--- config.mk ---
export PLATFORM = ihp-sg13g2
export DESIGN_NAME = trigger_matrix_flat
export DESIGN_NICKNAME = d
export VERILOG_FILES = /design/src/rtl/trigger_matrix_if.sv /design/src/rtl/trigger_matrix.sv /design/src/flat_wrapper.sv
export SDC_FILE = /design/constraint.sdc
export NUM_CORES = 1
export LEC_CHECK = 0
export BUFFER_PORTS_ARGS = -buffer_cell sg13g2_buf_1
export CAP_MARGIN = 20
export CORE_MARGIN = 20
export CORE_UTILIZATION = 63
export CTS_BUF_LIST = sg13g2_buf_8 sg13g2_buf_16
export DETAILED_ROUTE_END_ITERATION = 7
export PLACE_DENSITY = 0.95
export SYNTH_ARGS = -nofsm -noshare
export SYNTH_HDL_FRONTEND = slang
export SYNTH_SLANG_ARGS = --single-unit
export TNS_END_PERCENT = 100
--- constraint.sdc ---
create_clock -name clk -period 3.59 [get_ports clk]
set_clock_uncertainty 0.2 [all_clocks]
set_input_delay 0.1795 -clock clk [delete_from_list [all_inputs] [get_ports clk]]
set_output_delay 0.1795 -clock clk [all_outputs]
set_load 0.05 [all_outputs]
--- src/rtl/trigger_matrix_if.sv ---
// ---------------------------------------------------------------------------
// trigger_matrix_if
// Control-bus bundle for the trigger matrix register file.
//   ctrl_write      : single-cycle register write strobe
//   ctrl_address    : 4-bit register address
//   ctrl_writedata  : 32-bit register write data
// The master modport drives the bus; the slave modport is the matrix side.
// ---------------------------------------------------------------------------
interface trigger_matrix_if;
  logic        ctrl_write;
  logic [3:0]  ctrl_address;
  logic [31:0] ctrl_writedata;

  modport master (
    output ctrl_write,
    output ctrl_address,
    output ctrl_writedata
  );

  modport slave (
    input ctrl_write,
    input ctrl_address,
    input ctrl_writedata
  );
endinterface

--- src/rtl/trigger_matrix.sv ---
// ---------------------------------------------------------------------------
// trigger_matrix
// Routes NSRC trigger sources to NDST trigger sinks. Each sink has a
// programmable source mask, a fixed-priority arbiter (lowest source index
// wins), a holdoff dead-time window, and saturating forwarded/dropped
// trigger counters.
//
// Ports:
//   clk         : system clock
//   reset_n     : asynchronous active-low reset
//   sync        : clock enable for all trigger state
//   ctrl        : control bus (slave modport of trigger_matrix_if)
//                   addr d      -> mask[d]    = writedata[NSRC-1:0]
//                   addr 8+d    -> holdoff[d] = writedata[HOLD_W-1:0]
//                   addr 15 b0  -> counter clear pulse
//   src_trg     : NSRC packed source words, source i at [i*W +: W]
//   dst_trg     : NDST packed sink words, same packing
//   trg_count   : NDST packed forwarded-trigger counters
//   drop_count  : NDST packed dropped-trigger counters
// ---------------------------------------------------------------------------
module trigger_matrix #(
  parameter int NSRC   = 6,
  parameter int NDST   = 3,
  parameter int W      = 5,
  parameter int HOLD_W = 16,
  parameter int CNT_W  = 32
) (
  input  logic                    clk,
  input  logic                    reset_n,
  input  logic                    sync,
  trigger_matrix_if.slave         ctrl,
  input  logic [NSRC*W-1:0]       src_trg,
  output logic [NDST*W-1:0]       dst_trg,
  output logic [NDST*CNT_W-1:0]   trg_count,
  output logic [NDST*CNT_W-1:0]   drop_count
);

  typedef enum logic {
    S_IDLE,
    S_HOLD
  } sinkState_t;

  logic r_clear;
  logic w_unused;

  // Only the low data bits are decoded; folding the whole bus here keeps
  // the remaining bits visibly accounted for.
  assign w_unused = ^ctrl.ctrl_writedata;

  // Counter clear is captured as a one-cycle pulse so counters zero on the
  // edge after the write, independent of sync.
  always_ff @(posedge clk or negedge reset_n) begin
    if (!reset_n) begin
      r_clear <= 1'b0;
    end else begin
      r_clear <= ctrl.ctrl_write && (ctrl.ctrl_address == 4'd15) &&
                 ctrl.ctrl_writedata[0];
    end
  end

  for (genvar d = 0; d < NDST; d++) begin : g_sink
    logic [NSRC-1:0]   r_mask;
    logic [HOLD_W-1:0] r_holdoff;
    sinkState_t        r_state;
    sinkState_t        w_stateNext;
    logic [HOLD_W-1:0] r_hold;
    logic [HOLD_W-1:0] w_holdNext;
    logic [W-1:0]      r_dst;
    logic [W-1:0]      w_dstNext;
    logic [CNT_W-1:0]  r_trgCnt;
    logic [CNT_W-1:0]  r_dropCnt;
    logic              w_trgInc;
    logic              w_dropInc;
    logic [NSRC-1:0]   w_cand;
    logic [W-1:0]      w_sel;
    logic              w_any;
    logic              w_multi;

    // Per-sink configuration registers; writes ignore sync.
    always_ff @(posedge clk or negedge reset_n) begin
      if (!reset_n) begin
        r_mask    <= '0;
        r_holdoff <= '0;
      end else if (ctrl.ctrl_write) begin
        if (ctrl.ctrl_address == 4'(d)) begin
          r_mask <= ctrl.ctrl_writedata[NSRC-1:0];
        end
        if (ctrl.ctrl_address == 4'(8 + d)) begin
          r_holdoff <= ctrl.ctrl_writedata[HOLD_W-1:0];
        end
      end
    end

    // Candidate set and priority select. Scanning from the top down lets
    // the lowest-index candidate overwrite everything above it.
    always_comb begin
      w_cand = '0;
      w_sel  = '0;
      for (int i = NSRC - 1; i >= 0; i--) begin
        w_cand[i] = r_mask[i] && (src_trg[i*W +: W] != '0);
        if (w_cand[i]) begin
          w_sel = src_trg[i*W +: W];
        end
      end
    end

    assign w_any   = |w_cand;
    // More than one bit set: clearing the lowest set bit leaves something.
    assign w_multi = (w_cand & (w_cand - NSRC'(1))) != '0;

    // Next-state logic: forwarding in IDLE, dead-time countdown in HOLD.
    always_comb begin
      w_stateNext = r_state;
      w_holdNext  = r_hold;
      w_dstNext   = r_dst;
      w_trgInc    = 1'b0;
      w_dropInc   = 1'b0;
      if (sync) begin
        case (r_state)
          S_IDLE: begin
            w_dstNext = '0;
            if (w_any) begin
              w_dstNext = w_sel;
              w_trgInc  = 1'b1;
              w_dropInc = w_multi;
              if (r_holdoff != '0) begin
                w_holdNext  = r_holdoff;
                w_stateNext = S_HOLD;
              end
            end
          end
          S_HOLD: begin
            w_dstNext  = '0;
            w_holdNext = r_hold - HOLD_W'(1);
            w_dropInc  = w_any;
            if (r_hold <= HOLD_W'(1)) begin
              w_holdNext  = '0;
              w_stateNext = S_IDLE;
            end
          end
          default: begin
            w_dstNext   = '0;
            w_holdNext  = '0;
            w_stateNext = S_IDLE;
          end
        endcase
      end
    end

    // Sink state register.
    always_ff @(posedge clk or negedge reset_n) begin
      if (!reset_n) begin
        r_state <= S_IDLE;
        r_hold  <= '0;
        r_dst   <= '0;
      end else begin
        r_state <= w_stateNext;
        r_hold  <= w_holdNext;
        r_dst   <= w_dstNext;
      end
    end

    // Saturating statistics counters; clear takes priority over increment.
    always_ff @(posedge clk or negedge reset_n) begin
      if (!reset_n) begin
        r_trgCnt  <= '0;
        r_dropCnt <= '0;
      end else if (r_clear) begin
        r_trgCnt  <= '0;
        r_dropCnt <= '0;
      end else begin
        if (w_trgInc && (r_trgCnt != '1)) begin
          r_trgCnt <= r_trgCnt + CNT_W'(1);
        end
        if (w_dropInc && (r_dropCnt != '1)) begin
          r_dropCnt <= r_dropCnt + CNT_W'(1);
        end
      end
    end

    assign dst_trg[d*W +: W]        = r_dst;
    assign trg_count[d*CNT_W +: CNT_W]  = r_trgCnt;
    assign drop_count[d*CNT_W +: CNT_W] = r_dropCnt;
  end

endmodule

--- src/flat_wrapper.sv ---
// flat-port wrapper written by rule: the top's interface ports become plain ports
module trigger_matrix_flat 
#(
  parameter int NSRC   = 6,
  parameter int NDST   = 3,
  parameter int W      = 5,
  parameter int HOLD_W = 16,
  parameter int CNT_W  = 32
)
  (clk, reset_n, sync, src_trg, dst_trg, trg_count, drop_count, ctrl_ctrl_write, ctrl_ctrl_address, ctrl_ctrl_writedata);
  trigger_matrix_if ctrl_i ();
  input  logic clk;
  input  logic reset_n;
  input  logic sync;
  input  logic [NSRC*W-1:0] src_trg;
  output logic [NDST*W-1:0] dst_trg;
  output logic [NDST*CNT_W-1:0] trg_count;
  output logic [NDST*CNT_W-1:0] drop_count;
  input wire logic [$bits(ctrl_i.ctrl_write)-1:0] ctrl_ctrl_write;
  input wire logic [$bits(ctrl_i.ctrl_address)-1:0] ctrl_ctrl_address;
  input wire logic [$bits(ctrl_i.ctrl_writedata)-1:0] ctrl_ctrl_writedata;
  assign ctrl_i.ctrl_write = ctrl_ctrl_write;
  assign ctrl_i.ctrl_address = ctrl_ctrl_address;
  assign ctrl_i.ctrl_writedata = ctrl_ctrl_writedata;
  trigger_matrix #(.NSRC(NSRC), .NDST(NDST), .W(W), .HOLD_W(HOLD_W), .CNT_W(CNT_W)) u_core (.clk(clk), .reset_n(reset_n), .sync(sync), .ctrl(ctrl_i), .src_trg(src_trg), .dst_trg(dst_trg), .trg_count(trg_count), .drop_count(drop_count));
endmodule
==> results of run 1 <==
through the flow:
| stage | std cells | cell area (um2) |
|---|---|---|
| 2_1_floorplan | 2153 | 34900 |
| 5_1_grt | 2365 | 37600 |
| 6_report | 2365 | 37600 |
| 4_1_cts | 2365 | 37600 |
| 3_3_place_gp | 2283 | 34800 |
| 3_5_place_dp | 2283 | 34800 |
cell usage in the layout, fill, tap and decap left out, types with 44 or more instances in the layout:
cell type,synthesis,layout
buf_1,168,421
dfrbpq_1,325,325
nor2_1,193,193
o21ai_1,180,180
nand2_1,136,136
nand3_1,112,112
mux2_1,100,100
inv_1,91,91
a21oi_1,86,86
nand4_1,77,77
xor2_1,62,62
and2_1,52,52
buf_16,8,48
a22oi_1,47,47
nor4_1,44,44
layout make-up:
class	instances	area, um2	share of cell area [%]
Clock buffer	58	2410	6.41
Multi-Input combinational cell	1440	15300	40.7
Timing Repair Buffer	446	3460	9.18
Inverter	96	532	1.41
Sequential cell	325	15900	42.3
synth_stat cells (28+ instances only):
master,n,share of area (%)
nand4_1,77,2.4
buf_2,68,1.8
a21oi_1,86,2.2
nand2_1,136,2.8
nor2_1,193,4.0
buf_1,168,3.5
nor2b_1,40,1.0
dfrbpq_1,325,46
nand3_1,112,2.9
and2_1,52,1.4
xnor2_1,29,1.2
a22oi_1,47,1.5
o21ai_1,180,4.7
and4_1,40,1.7
or3_1,33,1.2
mux2_1,100,5.2
and3_1,28,1.0
xor2_1,62,2.6
a221oi_1,30,1.2
nor4_1,44,1.4
nor3_1,38,0.99
inv_1,91,1.4
critical path: stages:
cell and delay, ns:
dlygate4sd3_1 0.40, buf_1 0.14, nor4_2 0.26, a21oi_2 0.19, nor4_2 0.14, buf_1 0.22
a21oi_2 0.13, o21ai_1 0.34, buf_2 0.22, buf_1 0.17, buf_1 0.18, or3_2 0.13
a21oi_1 0.05
sequential cells by signal, indices dropped and copies added, names as in the netlist:
| register | flops |
|---|---|
| u_core.r_clear | 1 |
| u_core.g_sink.r_dst | 15 |
| u_core.g_sink.r_mask | 18 |
| u_core.g_sink.r_holdoff | 48 |
| u_core.g_sink.r_trgCnt | 96 |
| u_core.g_sink.r_state | 3 |
| u_core.g_sink.r_dropCnt | 96 |
| u_core.g_sink.r_hold | 48 |
path summary, 6_finish.rpt:
check	start	end	slack, ns	cells after the start
min	ctrl_ctrl_writedata[4]	u_core.g_sink[2].r_holdoff[4]	0.01	2
max reg2reg	u_core.g_sink[1].r_dropCnt[9]	u_core.g_sink[1].r_dropCnt[9]	1.12	10
max in group asynchronous	reset_n	u_core.g_sink[0].r_holdoff[2]	2.20	5
min in group asynchronous	reset_n	u_core.g_sink[0].r_trgCnt[11]	0.13	2
min reg2reg	u_core.g_sink[1].r_dst[1]	u_core.g_sink[1].r_dst[1]	0.09	2
max	src_trg[4]	u_core.g_sink[0].r_dropCnt[6]	0.82	13
per-layer routing:
layer	track usage, %	vias up	share of wire [%]
Metal3	19.2	1029	42
Metal4	1.55	22	8.6
Metal5	0.0225	-	0.15
Metal1	-	8079	-
Metal2	33.3	8120	49
where the power goes:
part / switching, W / internal, W
Sequential: 0.000457 / 0.00579
Combinational: 0.00148 / 0.000681
Clock: 0.00109 / 0.00213
Total: 0.00302 / 0.00861
logic make-up after synthesis:
kind of cell,count (synthesis)
xor+xnor,91
compound gates,391
simple gates,858
flops,325
mux,100
buf+inv,388
what timing repair did:
action                                  CTS  global route
hold buffers                             24             0
endpoints found under the setup margin    0             0
hold endpoints to repair                 67             0
==> reports/qor.txt, run 1 <==
Area Overhead vs Synth: 7.85%
CTS sink count: 325
Synth cell types: 39
Max-slew headroom: 71.9%
antenna cells: 0
WL Metal4: 6730 um
status: completed
WL final: 78600 um
global-route wire length before repair: 119000 um
largest family of logic cells by synthesized area: simple AND/OR/NAND/NOR gates
Crit Path Category: in2reg
Remaining DRCs: 0
critical path peak fanout: 8
fin. max-slew vios: 0
Warnings, synthesis: 1
Fin Setup TNS: 0 ns
mean number of vias per cell: 7.29
Buffers on Ports: 260
DR WL Metal3: 33400 um
# rows: 61
TritonCTS Buffers: 50
final core occ: 69.5%
Core Area: 54100 um2
total die area: 75800 um2
Critical Path RT: 3.59 ns
fillers: 2295
Max Clk Rate: 362 MHz
largest net degree at the start of global routing: 9
vias in the first global route: 16200
Post-Syn Area: 34900 um2
fin crit share: 77.0%
Worst Setup Start Kind: input port
Final ANT Viol Nets: 0
MaxCap Viol Count: 0
max-fanout violation count: 0
compound-cell area share of the yosys netlist: 11.5%
PnR worst setup slack: 0.824 ns
Main synth FF type: dfrbpq_1
Tot Pwr: 0.0116 W
Final Hold Vio Count: 0
drt wl/cell: 33.3 um
Syn Nets: 2223
wire length on Metal2: 38400 um
die height: 275 um
Setup-failing EPs final: 0
proportion of synthesized area in mux cells: 5.20%
synthesized instance count: 2153
layout cell share with drive strength beyond 1: 5.24%
clk buf depth: 3
vias: 17300
CTS tree: built
initial antenna violation count: 0
H-tree depth: 3
element type at the critical path end: register
Detailed Route Iter0 Violations: 1893
starting density of the core: 64.5%
pwr dens: 309 nW/um2
Clock Latency Late Sink: 0.33 ns
HP Class: in2reg
# resized after CTS: 0
post-placement setup slack: 0.913 ns
gpl congestion: 0.592
IO Count: 277
Slew @ Worst Pin: 0.705 ns
root buffer cell: buf_8
simple-gate portion of the synthesized area: 23.4%
gr usage total: 13.1%
Clk pin slew, worst setup/hold paths: 0.02 ns
Syn Area/Cell: 16.2 um2
Tap Cells: 0
Final Critical Period: 2.77 ns
xor/xnor share of the synthesized area: 3.79%
Yosys reg bits: 325
leak pwr: 1300 nW
GRT overflow: 0
worst vdd ir: 4.16 mV
Worst Path Arrival: 2.77 ns
sequential share of the synthesized area: 45.6%
Horiz. Die Dim: 275 um
DRT Pass-1 Iters: 5
final hold slack: 0.0114 ns
RSZ-0062 raised after global routing: no
Post-DP HPWL: 60200 um
# nets final: 2429
Post-CTS Setup Bufs: 0
No activity file was read; power rests on OpenSTA's default activity.
==> run 2, diff against run 1 <==
--- a/config.mk
+++ b/config.mk
@@ -8,10 +8,10 @@
 export BUFFER_PORTS_ARGS = -buffer_cell sg13g2_buf_1
 export CAP_MARGIN = 20
 export CORE_MARGIN = 20
-export CORE_UTILIZATION = 63
+export CORE_UTILIZATION = 53
 export CTS_BUF_LIST = sg13g2_buf_8 sg13g2_buf_16
 export DETAILED_ROUTE_END_ITERATION = 7
-export PLACE_DENSITY = 0.95
+export PLACE_DENSITY = 0.88
 export SYNTH_ARGS = -nofsm -noshare
 export SYNTH_HDL_FRONTEND = slang
 export SYNTH_SLANG_ARGS = --single-unit
==> constraint.sdc (replaced) <==
create_clock -name clk -period 2.4 [get_ports clk]
set_clock_uncertainty 0.2 [all_clocks]
set_input_delay 0.12 -clock clk [delete_from_list [all_inputs] [get_ports clk]]
set_output_delay 0.12 -clock clk [all_outputs]
set_load 0.05 [all_outputs]
==> reports/qor.txt, run 2 (synthesis results as in run 1) <==
Fin Setup TNS: 0 ns
Critical Path RT: 2.39 ns
Worst Path Arrival: 2.31 ns
WL Metal4: 5500 um
Worst path top cell family by delay: buffers and inverters
Final ANT Viol Nets: 0
Tap Cells: 0
# rows: 67
R2R depth: 8
fin. max-slew vios: 0
Remaining DRCs: 0
Clk pin slew, worst setup/hold paths: 0.03 ns
placement-stage cell area: 35100 um2
Levels on crit path: 11
Horiz. Die Dim: 297 um
DR WL Metal3: 34300 um
clk buf depth: 3
vias in the first global route: 16200
Critical path buffers and inverters: 4
CP Cell Sequence: dlygate4sd3_1 -> buf_1 -> or4_1 -> o21ai_1 -> and3_1 -> a21oi_2 -> o21ai_1 -> buf_2 -> buf_1 -> o21ai_1 -> o21ai_1
# nets final: 2490
HP Class: in2reg
wire length on Metal2: 38400 um
root buffer cell: buf_8
Slew @ Worst Pin: 0.592 ns
Worst Setup Start Kind: input port
CTS tree: built
initial antenna violation count: 0
gpl congestion: 0.583
Final Critical Period: 2.32 ns
Core Area: 64900 um2
most common cell after layout, fill and taps aside: buf_1
crit-path most repeated cell: o21ai_1
Buffers on Ports: 260
critical path peak fanout: 8
total die area: 88000 um2
Post-DP HPWL: 61300 um
status: completed
starting density of the core: 53.8%
worst vdd ir: 17.1 mV
element type at the critical path end: register
leak pwr: 1920 nW
Clock Latency Late Sink: 0.33 ns
GRT overflow: 0
MaxCap Viol Count: 0
antenna cells: 0
Crit Path Category: in2reg
Detailed Route Iter0 Violations: 1409
Reg2Reg Launch Point: u_core.g_sink[1].r_dropCnt[9]
post-route cell area: 38300 um2
max-fanout violation count: 0
IO Count: 277
r2r setup slk: 0.20 ns
worst hold start: src_trg[14]
Max-slew headroom: 76.4%
largest net degree at the start of global routing: 9
WHS Path Cells: 5
fin crit share: 96.6%
vias: 17200
H-tree depth: 3
worst r2r dst: u_core.g_sink[1].r_dropCnt[24]
global-route wire length before repair: 119000 um
Hold Path End: u_core.g_sink[2].r_dst[4]
WL final: 78700 um
Final Hold Vio Count: 0
pwr dens: 455 nW/um2
DRT Pass-1 Iters: 5
layout cell share with drive strength beyond 1: 5.98%
Max Clk Rate: 431 MHz
Setup-failing EPs final: 0
CTS sink count: 325
drt wl/cell: 32.4 um
crit-path max cell delay: 0.39 ns
slowest CP cell: dlygate4sd3_1
die height: 297 um
mean number of vias per cell: 7.10
Regs by FF count: u_core.g_sink.r_dropCnt x96, u_core.g_sink.r_trgCnt x96
gr usage total: 11.3%
TritonCTS Buffers: 50
Area Overhead vs Synth: 9.86%
commonest non-fill, non-tap cells in the layout: 442 x buf_1, 325 x dfrbpq_1, 193 x nor2_1
RSZ-0062 raised after global routing: no
-- run 2: area by class of cell --
cell class / instances / area, um2
Clock buffer: 58 / 2410
Multi-Input combinational cell: 1440 / 15300
Fill cell: 3224 / 26600
Timing Repair Buffer: 507 / 4160
Sequential cell: 325 / 15900
Inverter: 96 / 532
-- run 2: power breakdown --
part           internal, W  switching (W)  total [W]
clock network      0.00319        0.00162    0.00481
registers          0.00867       0.000676    0.00934
logic              0.00108        0.00221    0.00329
-- run 2: worst max-delay path by stage --
stage,endpoint,slack (ns),startpoint
6_report,u_core.g_sink[2].r_hold[5],0.08,src_trg[3]
5_1_grt,u_core.g_sink[2].r_hold[2],0.001,src_trg[3]
4_1_cts,u_core.g_sink[0].r_hold[8],0.05,src_trg[8]
3_5_place_dp,u_core.g_sink[0].r_trgCnt[10],0.12,src_trg[8]
3_3_place_gp,u_core.g_sink[0].r_trgCnt[10],0.20,src_trg[8]
2_1_floorplan,u_core.g_sink[1].r_dropCnt[25],0.34,u_core.g_sink[1].r_dropCnt[10]
-- run 2: worst min-delay path, cell delays in order --
cell and delay (ns):
buf_1 0.11, a21oi_1 0.09, o21ai_1 0.06, a22oi_1 0.09, o21ai_1 0.07
-- run 2: stage by stage --
| stage | instances | hold slack [ns] | worst slack, ns | power (W) | utilization (%) |
|---|---|---|---|---|---|
| CTS | 2417 | 0.0171 | 0.0507 | 0.0174 | 58.9 |
| global route | 2426 | 0.0624 | 0.00147 | 0.0180 | 59.1 |
| finish | 2426 | 0.0571 | 0.0817 | 0.0174 | 59.1 |
| floorplan | 2153 | 0.00721 | 0.336 | 0.0117 | - |
| global placement | 2314 | 0.0792 | 0.203 | 0.0123 | 54.1 |
| detailed placement | 2316 | 0.0825 | 0.123 | 0.0125 | 54.1 |
-- run 2: repair_timing --
action	4_1_cts	5_1_grt
endpoints found under the setup margin	0	77
hold buffers	43	0
setup buffers	0	9
hold endpoints to repair	84	0
resized for setup	0	1
-- run 2: layer usage --
metal | part of all wire, % | track usage (%) | vias up
Metal3 | 44 | 17.4 | 926
Metal4 | 7.0 | 0.692 | 36
Metal2 | 49 | 28.0 | 8040
Metal5 | 0.61 | 0.182 | -
Metal1 | - | - | 8218
==> run 3, diff against run 2 <==
--- a/config.mk
+++ b/config.mk
@@ -5,13 +5,13 @@
 export SDC_FILE = /design/constraint.sdc
 export NUM_CORES = 1
 export LEC_CHECK = 0
-export BUFFER_PORTS_ARGS = -buffer_cell sg13g2_buf_1
+export BUFFER_PORTS_ARGS = -buffer_cell sg13g2_buf_4
 export CAP_MARGIN = 20
 export CORE_MARGIN = 20
 export CORE_UTILIZATION = 53
 export CTS_BUF_LIST = sg13g2_buf_8 sg13g2_buf_16
 export DETAILED_ROUTE_END_ITERATION = 7
-export PLACE_DENSITY = 0.88
+export PLACE_DENSITY = 0.79
 export SYNTH_ARGS = -nofsm -noshare
 export SYNTH_HDL_FRONTEND = slang
 export SYNTH_SLANG_ARGS = --single-unit
==> constraint.sdc (replaced) <==
create_clock -name clk -period 1.9 [get_ports clk]
set_clock_uncertainty 0.2 [all_clocks]
set_input_delay 0.095 -clock clk [delete_from_list [all_inputs] [get_ports clk]]
set_output_delay 0.095 -clock clk [all_outputs]
set_load 0.05 [all_outputs]
==> reports/qor.txt, run 3 (synthesis results as in run 1) <==
Regs by FF count: u_core.g_sink.r_dropCnt x96, u_core.g_sink.r_trgCnt x96
crit-path max cell delay: 0.39 ns
Clock Latency Late Sink: 0.32 ns
Hold Path End: u_core.g_sink[2].r_dst[4]
Remaining DRCs: 0
Post-DP HPWL: 63400 um
placement-stage cell area: 38200 um2
worst hold start: src_trg[19]
CTS sink count: 325
crit-path most repeated cell: buf_2
GRT overflow: 0
vias: 17500
Worst Path Arrival: 1.95 ns
Horiz. Die Dim: 297 um
switching share of power: 25.5%
Final Critical Period: 1.96 ns
commonest non-fill, non-tap cells in the layout: 307 x dfrbpq_1, 281 x buf_4, 280 x buf_1
H-tree depth: 3
largest net degree at the start of global routing: 9
critical path peak fanout: 6
status: complete, but fails checks
Logic pwr share: 21.5%
Tap Cells: 0
fillers: 3052
element type at the critical path end: register
gr usage total: 11.6%
total die area: 88000 um2
register area: 16000 um2
WHS Path Cells: 5
die height: 297 um
Critical path buffers and inverters: 7
DR WL Metal3: 34900 um
worst r2r dst: u_core.g_sink[2].r_dropCnt[7]
antenna cells: 0
most common cell after layout, fill and taps aside: dfrbpq_1
RSZ-0062 raised after global routing: yes
TritonCTS Buffers: 50
final core occ: 64.5%
Reg2Reg Launch Point: u_core.g_sink[2].r_dropCnt[2]
Detailed Route Iter0 Violations: 1356
Max Clk Rate: 511 MHz
final instance count without filler cells: 2581
post-route cell area: 41900 um2
CP Cell Sequence: dlygate4sd3_1 -> buf_4 -> inv_2 -> a21oi_2 -> buf_1 -> a221oi_1 -> o21ai_1 -> buf_2 -> o21ai_1 -> buf_2 -> buf_2 -> nor4_1 -> mux2_1
fin. max-slew vios: 0
clock network fraction of total power: 26.8%
WL Metal4: 5610 um
DRT Pass-1 Iters: 5
gpl congestion: 0.595
Clk pin slew, worst setup/hold paths: 0.03 ns
# rows: 67
mean number of vias per cell: 6.78
clk buf depth: 3
wire length on Metal2: 40200 um
layout cell share with drive strength beyond 1: 19.2%
slowest CP cell: dlygate4sd3_1
max-fanout violation count: 0
IO Count: 277
failing checks: setup timing
top layer in use: Metal5
Area Overhead vs Synth: 20.0%
pwr dens: 542 nW/um2
fin crit share: 103%
worst vdd ir: 16.6 mV
WL final: 80900 um
Crit Path Category: in2reg
Levels on crit path: 13
drt wl/cell: 31.3 um
Sequential Power Share: 51.7%
CTS tree: built
Slew @ Worst Pin: 0.413 ns
# nets final: 2645
Final Hold Vio Count: 0
global-route wire length before repair: 122000 um
r2r setup slk: 0.07 ns
Buffers on Ports: 260
root buffer cell: buf_8
Power Internal: 0.0169 W
initial antenna violation count: 0
area of the multi-input gates: 15400 um2
Tot Pwr: 0.0227 W
PnR worst setup slack: -0.0556 ns
Critical Path RT: 1.90 ns
leak pwr: 1780 nW
HP Class: in2reg
Max-slew headroom: 83.5%
dpl cells: 2432
Sw Pwr: 0.00580 W
vias in the first global route: 16800
R2R depth: 9
Setup-failing EPs final: 2
starting density of the core: 53.8%
Core Area: 64900 um2
MaxCap Viol Count: 0
Worst path top cell family by delay: buffers and inverters
Final ANT Viol Nets: 0
Worst Setup Start Kind: input port
-- run 3: area by class of cell --
| type | count | share of cell area (%) |
|---|---|---|
| flip-flops and latches | 325 | 38.1 |
| multi-input cells | 1440 | 36.8 |
| repair buffers | 662 | 18.1 |
| clock buffers | 58 | 5.76 |
| inverters | 96 | 1.27 |
-- run 3: stage by stage --
stage | hold WS [ns] | TNS (ns) | setup slack, ns
after floorplan | -0.0178 | 0 | 0.00312
after global placement | 0.0807 | -0.303 | -0.0605
after detailed placement | 0.0796 | -2.66 | -0.126
after CTS | 0.00474 | 0 | 0.00462
after global routing | 0.0242 | -0.290 | -0.0821
final | 0.0254 | -0.0933 | -0.0556
-- run 3: worst register-to-register path, stage by stage (launching register included) --
cell and delay (ns):
dfrbpq_1 0.22, and4_1 0.22, nand4_1 0.18, or4_1 0.29
nand2_1 0.07, a221oi_1 0.05, buf_4 0.13, buf_1 0.11
nand3_1 0.08, mux2_1 0.17
-- run 3: power groups by stage --
stage	registers (W)	logic (W)	clock network, W
finish	0.0117	0.00488	0.00608
global route	0.0118	0.00526	0.00636
CTS	0.0117	0.00475	0.00611
detailed placement	0.0118	0.00463	0
global placement	0.0117	0.00449	0
floorplan	0.0122	0.00269	0
-- run 3: worst max-delay path by stage --
stage	from	to	slack (ns)
2_1_floorplan	u_core.g_sink[1].r_dropCnt[8]	u_core.g_sink[1].r_dropCnt[25]	0.003
6_report	src_trg[7]	u_core.g_sink[0].r_dropCnt[25]	-0.06
3_5_place_dp	src_trg[21]	u_core.g_sink[1].r_dropCnt[6]	-0.13
3_3_place_gp	src_trg[20]	u_core.g_sink[1].r_dropCnt[6]	-0.06
5_1_grt	src_trg[7]	u_core.g_sink[0].r_dropCnt[25]	-0.08
4_1_cts	u_core.g_sink[1].r_trgCnt[14]	u_core.g_sink[1].r_trgCnt[5]	0.005
-- run 3: layer usage --
layer / vias up / track usage, %
Metal3: 802 / 17.8
Metal1: 8530 / -
Metal2: 8126 / 29.0
Metal5: - / 0
Metal4: 33 / 0.784
-- run 3: repair_timing --
item,4_1_cts,5_1_grt
setup buffers,9,39
setup endpoints to repair,20,140
resized for setup,0,30
pin swaps,4,26
hold buffers,43,0
endpoints found under the hold margin,103,0
